### config.mk
export PLATFORM = asap7
export DESIGN_NAME = me_ref_reader
export DESIGN_NICKNAME = d
export VERILOG_FILES = /design/src/rtl/me_ref_reader.sv
export SDC_FILE = /design/constraint.sdc
export NUM_CORES = 1
export LEC_CHECK = 0
export ABC_AREA = 1
export BUFFER_PORTS_ARGS = -buffer_cell BUFx3_ASAP7_75t_R
export CAP_MARGIN = 20
export CORE_MARGIN = 1
export CORE_UTILIZATION = 30
export CORNER = BC
export CTS_BUF_LIST = BUFx4_ASAP7_75t_R
export DETAILED_ROUTE_END_ITERATION = 10
export GPL_ROUTABILITY_DRIVEN = 0
export PLACE_DENSITY = 0.59
export SYNTH_ARGS = -nofsm -noshare
export SYNTH_HDL_FRONTEND = slang
export SYNTH_SLANG_ARGS = --single-unit
### constraint.sdc
# times in ps, capacitances in fF
create_clock -name clk -period 2570 [get_ports clk]
set_input_delay 514 -clock clk [delete_from_list [all_inputs] [get_ports clk]]
set_output_delay 514 -clock clk [all_outputs]
set_load 5 [all_outputs]
### src/rtl/me_ref_reader.sv
// me_ref_reader
// Fetches a 16x16 candidate block from the 32x32 reference window memory
// (128 x 64-bit words, 4 words per row, pixel 0 in byte [7:0]). Each source
// row is read as 2 or 3 words, realigned to the candidate column and handed
// to the SAD datapath over a valid/ready handshake.
// Build option: define ME_REF_PREFETCH_EN to add a second row buffer so that
// reads for the next row overlap the hand-off of the current one. Without
// it, each row is fully read, assembled and accepted before the next starts.
module me_ref_reader (
  input  logic         clk,
  input  logic         reset,
  input  logic         go,
  input  logic [4:0]   mv_x,
  input  logic [4:0]   mv_y,
  output logic [6:0]   address_read_ref,
  output logic         read_enable_ref,
  input  logic [63:0]  data_read_ref,
  output logic [127:0] row_data,
  output logic [3:0]   row_index,
  output logic         row_last,
  output logic         row_valid,
  input  logic         row_ready,
  output logic         busy,
  output logic         done,
  output logic         err
);

  localparam int BLK    = 16;
  localparam int WIN    = 32;
  localparam int MV_MAX = WIN - BLK;

  localparam logic [3:0] LAST_ROW = 4'(BLK - 1);
  localparam logic [4:0] MV_LIMIT = 5'(MV_MAX);

  // Concatenate the fetched words and drop the sub-word pixel offset.
  function automatic logic [127:0] realign(input logic [63:0] w0,
                                           input logic [63:0] w1,
                                           input logic [63:0] w2,
                                           input logic [2:0]  frac);
    logic [191:0] cat;
    cat = {w2, w1, w0} >> {frac, 3'b000};
    return cat[127:0];
  endfunction

  // An 8-pixel-aligned row spans exactly two words, otherwise three.
  function automatic logic [1:0] word_count(input logic [2:0] frac);
    return (frac == 3'd0) ? 2'd2 : 2'd3;
  endfunction

  // First word address of block row 'row'; mv_y+row never exceeds 31.
  function automatic logic [6:0] row_addr(input logic [4:0] y,
                                          input logic [3:0] row,
                                          input logic [4:0] x);
    logic [4:0] src;
    src = y + {1'b0, row};
    return {src, x[4:3]};
  endfunction

  function automatic logic mv_bad(input logic [4:0] x, input logic [4:0] y);
    return (x > MV_LIMIT) || (y > MV_LIMIT);
  endfunction

  logic [4:0]   mv_x_r;
  logic [4:0]   mv_y_r;
  logic [1:0]   iss_idx_r;     // word index of the read issued this cycle
  logic         rd_pend_r;     // a read was issued last cycle, data is on the bus
  logic [1:0]   rd_idx_r;      // word index of that returning data
  logic [63:0]  word0_r;
  logic [63:0]  word1_r;
  logic [63:0]  word2_r;
  logic [63:0]  w0_s;
  logic [63:0]  w1_s;
  logic [63:0]  w2_s;
  logic [1:0]   n_s;
  logic         last_issue_s;
  logic [127:0] row_s;

  // Row assembly: the final word is taken straight from the read bus.
  always_comb begin
    n_s          = word_count(mv_x_r[2:0]);
    last_issue_s = read_enable_ref && (iss_idx_r == (n_s - 2'd1));
    w0_s         = (rd_pend_r && (rd_idx_r == 2'd0)) ? data_read_ref : word0_r;
    w1_s         = (rd_pend_r && (rd_idx_r == 2'd1)) ? data_read_ref : word1_r;
    w2_s         = (rd_pend_r && (rd_idx_r == 2'd2)) ? data_read_ref : word2_r;
    row_s        = realign(w0_s, w1_s, w2_s, mv_x_r[2:0]);
  end

  // Capture each returned word into its slot of the assembly buffer.
  always_ff @(posedge clk or posedge reset) begin
    if (reset) begin
      rd_pend_r <= 1'b0;
      rd_idx_r  <= 2'd0;
      word0_r   <= 64'd0;
      word1_r   <= 64'd0;
      word2_r   <= 64'd0;
    end else begin
      rd_pend_r <= read_enable_ref;
      rd_idx_r  <= iss_idx_r;
      if (rd_pend_r) begin
        case (rd_idx_r)
          2'd0:    word0_r <= data_read_ref;
          2'd1:    word1_r <= data_read_ref;
          2'd2:    word2_r <= data_read_ref;
          default: word2_r <= word2_r;
        endcase
      end
    end
  end

`ifndef ME_REF_PREFETCH_EN

  localparam logic [2:0] S_IDLE = 3'd0;
  localparam logic [2:0] S_READ = 3'd1;
  localparam logic [2:0] S_WAIT = 3'd2;
  localparam logic [2:0] S_OUT  = 3'd3;
  localparam logic [2:0] S_DONE = 3'd4;

  logic [2:0] state_r;
  logic [3:0] row_r;

  // Serialized request sequencer: read a row, assemble it, hand it off.
  always_ff @(posedge clk or posedge reset) begin
    if (reset) begin
      state_r          <= S_IDLE;
      row_r            <= 4'd0;
      mv_x_r           <= 5'd0;
      mv_y_r           <= 5'd0;
      iss_idx_r        <= 2'd0;
      address_read_ref <= 7'd0;
      read_enable_ref  <= 1'b0;
      row_data         <= 128'd0;
      row_index        <= 4'd0;
      row_last         <= 1'b0;
      row_valid        <= 1'b0;
      busy             <= 1'b0;
      done             <= 1'b0;
      err              <= 1'b0;
    end else begin
      case (state_r)
        S_IDLE: begin
          if (go) begin
            busy <= 1'b1;
            if (mv_bad(mv_x, mv_y)) begin
              done    <= 1'b1;
              err     <= 1'b1;
              state_r <= S_DONE;
            end else begin
              mv_x_r           <= mv_x;
              mv_y_r           <= mv_y;
              row_r            <= 4'd0;
              iss_idx_r        <= 2'd0;
              address_read_ref <= row_addr(mv_y, 4'd0, mv_x);
              read_enable_ref  <= 1'b1;
              state_r          <= S_READ;
            end
          end
        end
        S_READ: begin
          if (last_issue_s) begin
            read_enable_ref <= 1'b0;
            state_r         <= S_WAIT;
          end else begin
            iss_idx_r        <= iss_idx_r + 2'd1;
            address_read_ref <= address_read_ref + 7'd1;
          end
        end
        S_WAIT: begin
          row_data  <= row_s;
          row_index <= row_r;
          row_last  <= (row_r == LAST_ROW);
          row_valid <= 1'b1;
          state_r   <= S_OUT;
        end
        S_OUT: begin
          if (row_ready) begin
            row_valid <= 1'b0;
            row_last  <= 1'b0;
            if (row_r == LAST_ROW) begin
              done    <= 1'b1;
              state_r <= S_DONE;
            end else begin
              row_r            <= row_r + 4'd1;
              iss_idx_r        <= 2'd0;
              address_read_ref <= row_addr(mv_y_r, row_r + 4'd1, mv_x_r);
              read_enable_ref  <= 1'b1;
              state_r          <= S_READ;
            end
          end
        end
        S_DONE: begin
          done    <= 1'b0;
          err     <= 1'b0;
          busy    <= 1'b0;
          state_r <= S_IDLE;
        end
        default: begin
          read_enable_ref <= 1'b0;
          row_valid       <= 1'b0;
          row_last        <= 1'b0;
          busy            <= 1'b0;
          done            <= 1'b0;
          err             <= 1'b0;
          state_r         <= S_IDLE;
        end
      endcase
    end
  end

`else

  logic         req_r;          // valid request in progress
  logic [4:0]   rd_row_r;       // next row to read; 16 once all are issued
  logic [1:0]   alloc_r;        // rows started but not yet accepted (max 2)
  logic [3:0]   asm_row_r;      // index of the next row to be assembled
  logic         rd_last_r;      // returning word closes its row
  logic [127:0] spare_data_r;
  logic [3:0]   spare_idx_r;
  logic         spare_valid_r;
  logic         accept_s;
  logic         new_row_s;
  logic         start_s;
  logic [1:0]   alloc_s;

  // Row start is allowed only while a buffer slot is guaranteed for it.
  always_comb begin
    accept_s  = row_valid && row_ready;
    new_row_s = rd_pend_r && rd_last_r;
    alloc_s   = alloc_r - {1'b0, accept_s};
    start_s   = req_r && (rd_row_r != 5'd16) &&
                (!read_enable_ref || last_issue_s) && (alloc_s != 2'd2);
  end

  // Tag each returning word with whether it closes its row.
  always_ff @(posedge clk or posedge reset) begin
    if (reset) begin
      rd_last_r <= 1'b0;
    end else begin
      rd_last_r <= last_issue_s;
    end
  end

  // Overlapped reader plus two-deep row buffer (output register + spare).
  always_ff @(posedge clk or posedge reset) begin
    if (reset) begin
      req_r            <= 1'b0;
      rd_row_r         <= 5'd0;
      alloc_r          <= 2'd0;
      asm_row_r        <= 4'd0;
      mv_x_r           <= 5'd0;
      mv_y_r           <= 5'd0;
      iss_idx_r        <= 2'd0;
      spare_data_r     <= 128'd0;
      spare_idx_r      <= 4'd0;
      spare_valid_r    <= 1'b0;
      address_read_ref <= 7'd0;
      read_enable_ref  <= 1'b0;
      row_data         <= 128'd0;
      row_index        <= 4'd0;
      row_last         <= 1'b0;
      row_valid        <= 1'b0;
      busy             <= 1'b0;
      done             <= 1'b0;
      err              <= 1'b0;
    end else begin
      done <= 1'b0;
      err  <= 1'b0;
      if (done) begin
        busy <= 1'b0;
      end
      if (!busy && go) begin
        busy <= 1'b1;
        if (mv_bad(mv_x, mv_y)) begin
          done <= 1'b1;
          err  <= 1'b1;
        end else begin
          req_r     <= 1'b1;
          mv_x_r    <= mv_x;
          mv_y_r    <= mv_y;
          rd_row_r  <= 5'd0;
          asm_row_r <= 4'd0;
        end
      end

      if (start_s) begin
        address_read_ref <= row_addr(mv_y_r, rd_row_r[3:0], mv_x_r);
        read_enable_ref  <= 1'b1;
        iss_idx_r        <= 2'd0;
        rd_row_r         <= rd_row_r + 5'd1;
      end else if (last_issue_s) begin
        read_enable_ref <= 1'b0;
      end else if (read_enable_ref) begin
        iss_idx_r        <= iss_idx_r + 2'd1;
        address_read_ref <= address_read_ref + 7'd1;
      end
      alloc_r <= alloc_s + {1'b0, start_s};

      if (new_row_s) begin
        asm_row_r <= asm_row_r + 4'd1;
      end

      if (accept_s) begin
        if (spare_valid_r) begin
          row_data      <= spare_data_r;
          row_index     <= spare_idx_r;
          row_last      <= (spare_idx_r == LAST_ROW);
          spare_valid_r <= new_row_s;
          if (new_row_s) begin
            spare_data_r <= row_s;
            spare_idx_r  <= asm_row_r;
          end
        end else if (new_row_s) begin
          row_data  <= row_s;
          row_index <= asm_row_r;
          row_last  <= (asm_row_r == LAST_ROW);
        end else begin
          row_valid <= 1'b0;
          row_last  <= 1'b0;
        end
        if (row_last) begin
          req_r <= 1'b0;
          done  <= 1'b1;
        end
      end else if (new_row_s) begin
        if (row_valid) begin
          spare_data_r  <= row_s;
          spare_idx_r   <= asm_row_r;
          spare_valid_r <= 1'b1;
        end else begin
          row_data  <= row_s;
          row_index <= asm_row_r;
          row_last  <= (asm_row_r == LAST_ROW);
          row_valid <= 1'b1;
        end
      end
    end
  end

`endif

endmodule

### asap7_excerpts/config.mk
# From asap7/config.mk (excerpt)
# The design's config.mk overrides what is set with ?=.
export DONT_USE_CELLS          = *x1p*_ASAP7* *xp*_ASAP7*
export DONT_USE_CELLS          += SDF* ICG*
export IO_PLACER_H             ?= M4
export IO_PLACER_V             ?= M5
export MIN_ROUTING_LAYER       ?= M2
export MIN_CLK_ROUTING_LAYER   ?= M4
export MAX_ROUTING_LAYER       ?= M7
### asap7_excerpts/tech.lef
# From asap7/lef/asap7_tech_1x_201209.lef (excerpt)
LAYER M2
  TYPE ROUTING ;
  DIRECTION HORIZONTAL ;
  WIDTH 0.018 ;
  PITCH 0.045 0.036 ;
END M2
LAYER M3
  TYPE ROUTING ;
  DIRECTION VERTICAL ;
  PITCH 0.036 ;
  WIDTH 0.018 ;
END M3
LAYER M4
  TYPE ROUTING ;
  DIRECTION HORIZONTAL ;
  PITCH 0.048 ;
  WIDTH 0.024 ;
END M4
LAYER M5
  TYPE ROUTING ;
  DIRECTION VERTICAL ;
  PITCH 0.048 ;
  WIDTH 0.024 ;
END M5
LAYER M6
  TYPE ROUTING ;
  DIRECTION HORIZONTAL ;
  PITCH 0.064 ;
  WIDTH 0.032 ;
END M6
LAYER M7
  TYPE ROUTING ;
  DIRECTION VERTICAL ;
  PITCH 0.064 ;
  WIDTH 0.032 ;
  TYPE ROUTING ;
  DIRECTION VERTICAL ;
END M7
# From asap7/lef/asap7sc7p5t_28_R_1x_220121a.lef (excerpt)
SITE asap7sc7p5t
  CLASS CORE ;
  SIZE 0.054 BY 0.270 ;
END asap7sc7p5t
### asap7_excerpts/setRC.tcl
# From asap7/setRC.tcl (excerpt)
# Resistance in kohm and capacitance in fF, per um of wire. Final timing uses extracted values instead.
set_layer_rc -layer M2 -resistance 4.62311E-02 -capacitance 1.84542E-01
set_layer_rc -layer M3 -resistance 3.63251E-02 -capacitance 1.53955E-01
set_layer_rc -layer M4 -resistance 2.03083E-02 -capacitance 1.89434E-01
set_layer_rc -layer M5 -resistance 1.93005E-02 -capacitance 1.71593E-01
set_layer_rc -layer M6 -resistance 1.18619E-02 -capacitance 1.76146E-01
set_layer_rc -layer M7 -resistance 1.25311E-02 -capacitance 1.47030E-01
set_wire_rc -signal -resistance 3.23151E-02 -capacitance 1.73323E-01
set_wire_rc -clock -resistance 5.13971E-02 -capacitance 1.44549E-01
### asap7_excerpts/cells.lib
/* An excerpt, not the whole library; the values are those that the flow read. Cells: for some kinds
   of gate, the type with the most total area after synthesis. Some cells of the worst setup path
   after layout are included. Some of that path's arcs have their delay table, with only the index
   points near the path's slews and loads. The other tables are samples, cut to their first index
   points. All files have the units and conditions of the first. Other cells, attributes and tables
   are omitted. */
/* asap7/lib/NLDM/asap7sc7p5t_AO_RVT_FF_nldm_211120.lib.gz */
library (asap7sc7p5t_AO_RVT_FF_nldm_211120) {
  delay_model : table_lookup;
  capacitive_load_unit (1,ff);
  leakage_power_unit : "1pW";
  time_unit : "1ps";
  voltage_unit : "1V";
  nom_temperature : 0;
  nom_voltage : 0.77;
  operating_conditions (PVT_0P77V_0C) {
    process : 1;
    temperature : 0;
    voltage : 0.77;
  }
  cell (AOI21x1_ASAP7_75t_R) {
    area : 0.11664;
    leakage_power () {
      value : 80.7926;
    }
    pin (Y) {
      direction : output;
      function : "(!A1 * !B) + (!A2 * !B)";
    }
    pin (A1) {
      direction : input;
      capacitance : 1.23979;
    }
    pin (A2) {
      direction : input;
      capacitance : 1.08977;
    }
    pin (B) {
      direction : input;
      capacitance : 1.24162;
    }
  }
}
/* asap7/lib/NLDM/asap7sc7p5t_INVBUF_RVT_FF_nldm_220122.lib.gz */
library (asap7sc7p5t_INVBUF_RVT_FF_nldm_211120) {
  lu_table_template (delay_template_7x7_x1) {
    variable_1 : input_net_transition;
    variable_2 : total_output_net_capacitance;
  }
  cell (BUFx3_ASAP7_75t_R) {
    area : 0.08748;
    pin (Y) {
      direction : output;
      function : "A";
      timing () {
        related_pin : "A";
        timing_sense : positive_unate;
        timing_type : combinational;
        cell_rise (delay_template_7x7_x1) {
          index_1 ("20, 40, 80");
          index_2 ("2.88, 5.76");
          values ( \
            "17.495, 20.3944", \
            "21.1285, 24.0605", \
            "25.8579, 28.8689" \
          );
        }
      }
    }
    pin (A) {
      direction : input;
      capacitance : 0.693513;
    }
  }
  cell (INVx1_ASAP7_75t_R) {
    area : 0.04374;
    pin (Y) {
      direction : output;
      function : "!A";
      timing () {
        related_pin : "A";
        timing_sense : negative_unate;
        timing_type : combinational;
        cell_rise (delay_template_7x7_x1) {
          index_1 ("20, 40, 80");
          index_2 ("2.88, 5.76, 11.52");
          values ( \
            "16.0743, 23.6779, 38.7117", \
            "21.4407, 30.6086, 45.8807", \
            "28.861, 41.2033, 59.6935" \
          );
        }
      }
    }
    pin (A) {
      direction : input;
      capacitance : 0.683716;
    }
  }
}
/* asap7/lib/NLDM/asap7sc7p5t_OA_RVT_FF_nldm_211120.lib.gz */
library (asap7sc7p5t_OA_RVT_FF_nldm_211120) {
  cell (OAI21x1_ASAP7_75t_R) {
    area : 0.11664;
    leakage_power () {
      value : 91.5746;
    }
    pin (Y) {
      direction : output;
      function : "(!A1 * !A2) + (!B)";
    }
    pin (A1) {
      direction : input;
      capacitance : 1.23921;
    }
    pin (A2) {
      direction : input;
      capacitance : 1.07892;
    }
    pin (B) {
      direction : input;
      capacitance : 1.37889;
    }
  }
}
/* asap7/lib/NLDM/asap7sc7p5t_SIMPLE_RVT_FF_nldm_211120.lib.gz */
library (asap7sc7p5t_SIMPLE_RVT_FF_nldm_250407) {
  cell (NAND2x1_ASAP7_75t_R) {
    area : 0.08748;
    cell_leakage_power : 73.0228;
    leakage_power () {
      value : 73.0228;
    }
    pin (Y) {
      direction : output;
      function : "(!A) + (!B)";
    }
    pin (A) {
      direction : input;
      capacitance : 1.07898;
    }
    pin (B) {
      direction : input;
      capacitance : 1.08055;
    }
  }
  cell (NOR2x1_ASAP7_75t_R) {
    area : 0.08748;
    cell_leakage_power : 45.8729;
    leakage_power () {
      value : 45.8729;
    }
    pin (Y) {
      direction : output;
      function : "(!A * !B)";
    }
    pin (A) {
      direction : input;
      capacitance : 1.08944;
    }
    pin (B) {
      direction : input;
      capacitance : 1.10419;
    }
  }
}
/* asap7/lib/NLDM/asap7sc7p5t_SEQ_RVT_FF_nldm_220123.lib */
library (asap7sc7p5t_SEQ_RVT_FF_nldm_220123) {
  lu_table_template (delay_template_7x7) {
    variable_1 : input_net_transition;
    variable_2 : total_output_net_capacitance;
  }
  power_lut_template (passive_power_template_7x1) {
    variable_1 : input_transition_time;
  }
  cell (DFFASRHQNx1_ASAP7_75t_R) {
    area : 0.37908;
    leakage_power () {
      value : 190.671;
    }
    pin (QN) {
      direction : output;
      function : "IQN";
      timing () {
        related_pin : "CLK";
        timing_sense : non_unate;
        timing_type : rising_edge;
        cell_fall (delay_template_7x7) {
          index_1 ("5, 10, 20");
          index_2 ("2.88, 5.76, 11.52");
          values ( \
            "46.7566, 56.3899, 71.9257", \
            "48.2945, 57.9249, 73.4601", \
            "51.0991, 60.73, 76.2625" \
          );
        }
      }
    }
    pin (CLK) {
      direction : input;
      capacitance : 0.503152;
      internal_power () {
        when : "(!D * !RESETN * !SETN * !QN)";
        rise_power (passive_power_template_7x1) {
          index_1 ("5, 10");
          values ( \
            "0.3345, 0.32966" \
          );
        }
      }
    }
    pin (D) {
      direction : input;
      capacitance : 0.623429;
    }
    pin (RESETN) {
      direction : input;
      capacitance : 0.802909;
    }
    pin (SETN) {
      direction : input;
      capacitance : 1.16446;
    }
    ff (IQN,IQNN) {
      clear : "!SETN";
      clocked_on : "CLK";
      next_state : "!D";
      preset : "!RESETN";
    }
  }
}
# Word-level counts from Yosys, hierarchy flattened
# Index checks and enable logic that the tools add are counted.
[word_totals] input_bits=78 output_inout_bits=145 wordCells=118 register_bits=359
[op_classes] eq_ne=16 reduce_logical=26 add_sub_neg=5 order_cmp=2 mux=44 shifts=1 bitwise=5
[ops] cell="$mux W64" n=3
[ops] cell="$shr A192 B6 Y128" n=1
[ops] cell="$mux W7" n=5
[ops] cell="$pmux W7 S3" n=1
[ops] cell="$mux W4" n=4
[ops] cell="$ne A2 B2 Y1 const B" n=8
[ops] cell="$mux W3" n=5
[ops] cell="$mux W1" n=12
[ops] cell="$pmux W3 S4" n=1
[ops] cell="$reduce_and A6 Y1" n=2
[ops] cell="$gt A5 B5 Y1 const B" n=2
[ops] cell="$mux W2" n=5
[ops] cell="$reduce_and A2 Y1" n=5
[ops] cell="$reduce_and A5 Y1" n=2
[ops] cell="$pmux W1 S3" n=3
[ops] cell="$reduce_and A3 Y1" n=3
[ops] cell="$pmux W4 S2" n=1
[ops] cell="$add A7 B1 Y7 const B" n=1
[ops] cell="$eq A3 B2 Y1 const B" n=2
[ops] cell="$logic_not A3 Y1" n=2
[ops] cell="$pmux W2 S3" n=1
[ops] cell="$reduce_or A3 Y1" n=2
[ops] cell="$add A5 B4 Y5" n=1
[ops] cell="$not A1 Y1" n=5
[ops] cell="17 further kinds" n=22

# Depth between registers and ports, before layout
[depth] depth_word=7 depth_mapped=11 depth_no_buf=10

# Least setup slack after synthesis
# No wires, ideal clock.
[synth_path] path_kind="input to register" from="input mv_y[4]" to="register address_read_ref[2]" t_required_ps=2555.0 setup_time_ps=15.0 setup_slack_ps=1917.7 n_path_buf=1 stages=9 arrival_ps=637.2 path_cell_list="INVx1 AOI21x1 OAI21x1 NAND2x2 NOR2x2 NAND2x2 BUFx12f NAND2x2 OAI21x1"
[synth_between] elab_chain_len=4
[synth_lines] element="from (decl)" line="14" text="input logic [4:0] mv_y,"
[synth_lines] element="$gt A5 B5 Y1" line="60" text="return (x > MV_LIMIT) || (y > MV_LIMIT);"
[synth_lines] element="$logic_or A1 B1 Y1" line="60"
[synth_lines] element="$ne A2 B2 Y1 (no line)"
[synth_lines] element="$reduce_and A6 Y1 (no line)"
[synth_lines] element="to (signal assigned)" line="152" text="address_read_ref <= row_addr(mv_y, 4'd0, mv_x);"
[synth_lines] element="to (signal assigned)" line="164" text="address_read_ref <= address_read_ref + 7'd1;"
[synth_lines] element="to (signal assigned)" line="184" text="address_read_ref <= row_addr(mv_y_r, row_r + 4'd1, mv_x_r);"
[synth_lines] element="to (decl)" line="15" text="output logic [6:0] address_read_ref,"
# No other way between the ends.
# A chain may end at the register's enable or synchronous reset.

# Worst setup path after layout
[layout_path] from="register address_read_ref[0]" to="output address_read_ref[0]"
# No word-level cell between the ends.

# The excerpt's cells in the synthesized netlist
[synth_cells_by_type] cell_type="DFFASRHQNx1" n=351 area_um2=133.057
[synth_cells_by_type] cell_type="AOI21x1" n=554 area_um2=64.619
[synth_cells_by_type] cell_type="OAI21x1" n=465 area_um2=54.238
[synth_cells_by_type] cell_type="NAND2x1" n=342 area_um2=29.918
[synth_cells_by_type] cell_type="NOR2x1" n=285 area_um2=24.932
[synth_cells_by_type] cell_type="INVx1" n=317 area_um2=13.866
[synth_cells_by_type] cell_type="BUFx3" n=45 area_um2=3.937
[synth_cells_by_type] cell_type="types not in the excerpt (35)" n=524 area_um2=62.781
[synth_cells_by_type] cell_type="all cells" n=2883 area_um2=387.347

# Slew, load and delay along the final worst setup path
# Extracted parasitics: loads include the wires, and delays are computed at the effective capacitance, not at the whole load.
[layout_path_start] path_kind="register to output" launch_clock_arrival_ps=80.0
[layout_arcs] cell_type="DFFASRHQNx1" pins="CLK->QN" edge_in_out="rise->fall" input_wire_delay_ps=0.0 input_slew_ps=13.4 fanout=3 load_cap_fF=3.55 arc_delay_ps=51.2 out_arrival_ps=131.2
[layout_arcs] cell_type="INVx1" pins="A->Y" edge_in_out="fall->rise" input_wire_delay_ps=0.6 input_slew_ps=31.3 fanout=3 load_cap_fF=3.72 arc_delay_ps=21.5 out_arrival_ps=153.3
[layout_arcs] cell_type="BUFx3" pins="A->Y" edge_in_out="rise->rise" input_wire_delay_ps=0.2 input_slew_ps=29.3 fanout=1 load_cap_fF=5.22 arc_delay_ps=21.3 out_arrival_ps=174.8
[layout_path_end] arrival_ps=175.4 t_required_ps=2056.0 setup_slack_ps=1880.6

==> flow_metrics.tcl <==
set metrics [dict create \
    worst-slew-pin-transition_ps 325 \
    postRouteAntennaNets 0 \
    endpoint_kind "output port" \
    finalClockSkew_ps 5.79 \
    drive_gt1_share_pct 14.4 \
    htree_levels 3 \
    final.period_utilization_pct 26.8 \
    cts_buffer_depth 3 \
    areaGrowthSynthToFinish_pct 10.4 \
    rsz0062_at_grt "no" \
    placed_area_um2 416 \
    track_usage_pct 9.97 \
    critPathTopFamily "flip-flops" \
    yosysSeqAreaShare_pct 34.4 \
    die_w_um 37.9 \
    synth.most_common_cell "AOI21x1" \
    cp_max_fo 3 \
    clock-sinks 351 \
    crit_type "register to output port" \
    initial_core_util_pct 30.3 \
    synthCells 2883 \
    grt_overflow 0 \
    cts_tree "done" \
    post_cts_resize_count 0 \
    first_global_vias 24500 \
    setup-violations-final 0 \
    via_per_inst 7.83 \
    drt-m2-wl_um 4700 \
    drt-total-wl_um 12200 \
    power_per_cell_area_nw_per_um2 4770 \
    required_ps 2056 \
    synth-warning-count 1 \
    slowest_delay_ps 51 \
    cp_slowest_cell "DFFASRHQNx1" \
    path_cells "INVx1 -> BUFx3" \
    dp.cells 3615 \
    stdcell_count 3727 \
    r2r_slack_ps 2077 \
    dp_hpwl_um 8940 \
    clock.fmax_mhz 1450 \
    firstDrtPassIters 4 \
    cts_hold_repair.buffers 0 \
    num_vias 29200 \
    synth_area_leaders "DFFASRHQNx1 34%, AOI21x1 17%, OAI21x1 14%, NAND2x1 7.7%, NOR2x1 6.4%" \
    die-area_um2 1440 \
    leakagePower_nw 201 \
    syn-cell-area_um2 387 \
    fin_tns_setup_ps 0 \
    yosys.area.top_type "DFFASRHQNx1" \
    drv_slew 17 \
    ioPinCount 223 \
    drc_errors 0 \
    die_y_um 37.9 \
    synth_async_sr_flop_share_pct 100 \
    critical_path_buf_inv_count 2 \
    pre_cts_ws_ps 1879 \
    portBuffers 222 \
    ys_seq_elements 351 \
    synthFlopType "DFFASRHQNx1" \
    min_period_ps 689 \
    wl_m4_um 1340 \
    status "finished, violations left" \
    nets 3436 \
    core_um2 1280 \
    synth_top_area_share_pct 34.4 \
    syn_area_per_cell_um2 0.134 \
    grt_pass1_wl_um 17100 \
    root_buffer "BUFx4" \
    arrival_ps 175 \
    hold_violations 0 \
    violations "slew limit" \
    ir_drop_uv 1470 \
    cts_setup_buffers 0 \
    holdCritPathClass "register to register" \
    start_kind "register" \
    numCtsBuffers 68 \
    synth.distinct_cells 42 \
    max-cap-violations 0 \
    ys_top_cells_by_count "554 x AOI21x1, 465 x OAI21x1, 351 x DFFASRHQNx1, 342 x NAND2x1, 317 x INVx1" \
    grt_max_degree 100 \
    design_area_um2 428 \
    num_antenna_cells 0 \
    wl_per_cell_um 3.26 \
    wl_m3_um 5690 \
    rows 132 \
    layout_setup_ws_ps 1881 \
    drt_iter0_drc 456 \
    clk_latency_ps 80 \
    clk_pin_slew_ps 14 \
    worst_slew_margin_rel_pct -1.57 \
]
[final timing paths]
path / start / end / cells after the start
max: address_read_ref[0] / address_read_ref[0] / 2
min: word2_r[49] / word2_r[49] / 1
max reg2reg: state_r[2] / row_data[54] / 5
min reg2reg: word2_r[49] / word2_r[49] / 1
max in group asynchronous: reset / row_r[2] / 3
min in group asynchronous: reset / row_data[94] / 2
[metal layers]
| layer | part of all wire, % | up-vias | global-route usage [%] |
|---|---|---|---|
| M1 | - | 10100 | - |
| M2 | 39 | 17000 | 24.4 |
| M3 | 47 | 1878 | 19.1 |
| M4 | 11 | 220 | 3.11 |
| M5 | 3.5 | 0 | 2.35 |
| M6 | 0 | 0 | 0 |
| M7 | 0 | - | 0 |
[stage by stage]
| stage | util, % | total power, mW | hold slack [ps] |
|---|---|---|---|
| after floorplan | - | 1.61 | 35.7 |
| after global routing | 33.5 | 2.11 | 37.8 |
| final | 33.5 | 2.04 | 36.9 |
| after global placement | 32.6 | 1.84 | 36.5 |
| after detailed placement | 32.6 | 1.84 | 36.9 |
| after CTS | 33.4 | 2.01 | 37.2 |
[power by group]
part | switching [mW] | internal [mW] | total, mW
Combinational | 0.982 | 0.476 | 1.46
Sequential | 0.0463 | 0.363 | 0.409
Clock | 0.0840 | 0.0899 | 0.174
[worst register-to-register path, delay by kind of cell, from the launching register on]
kind / cells / stage delay [ps]
flops: 1 / 94
simple gates: 1 / 68
buf+inv: 2 / 179
compound gates: 2 / 136
[state kept, by name, indices dropped and copies added (netlist names)]
register / flops
word1_r: 64
word2_r: 56
row_last: 1
busy: 1
rd_pend_r: 1
row_data: 128
iss_idx_r: 2
err: 1
row_valid: 1
rd_idx_r: 2
state_r: 3
done: 1
row_r: 4
mv_y_r: 5
row_index: 4
mv_x_r: 5
word0_r: 64
read_enable_ref: 1
address_read_ref: 7
[area by class of cell]
class / instances / area [um2]
well taps: 331 / 9.65
clock buffers: 96 / 9.80
clock inverters: 14 / 0.919
multi-input cells: 2003 / 220
fillers: 6080 / 850
repair buffers: 258 / 23.9
flip-flops and latches: 351 / 133
inverters: 323 / 14.5
tie cells: 351 / 15.4
[cell usage in the layout (no fill, tap or decap), drive strengths merged]
cell type | synthesis | layout
XNOR2 | 1 | 1
AOI21 | 554 | 554
XOR2 | 3 | 3
AO32 | 1 | 1
AND3 | 32 | 32
OR4 | 1 | 1
AOI22 | 1 | 1
OA211 | 1 | 1
AND4 | 3 | 3
INV | 323 | 337
DFFASRHQN | 351 | 351
BUF | 205 | 354
NOR3 | 22 | 22
OR3 | 2 | 2
NAND3 | 123 | 123
OA21 | 49 | 49
AND2 | 13 | 13
OR2 | 3 | 3
AO21 | 74 | 74
NOR2 | 292 | 292
OA31 | 1 | 1
AO31 | 1 | 1
NAND2 | 357 | 357
FA | 2 | 2
OAI21 | 465 | 465
TIEHI | 1 | 351
OR5 | 1 | 1
AOI211 | 1 | 1
[cells by family (layout without fill, tap and decap cells)]
kind of cell	Yosys count	after routing	share of synthesized area [%]
AOI/OAI and AO/OA	1148	1148	33.9
adders and majority gates	2	2	0.105
and+or+nand+nor	849	849	22.7
DFF	351	351	34.4
buffers and inverters	528	691	8.76
xor gates and xnor gates	4	4	0.166
other	1	351	0.0113
No activity file was read; power rests on OpenSTA's default activity.
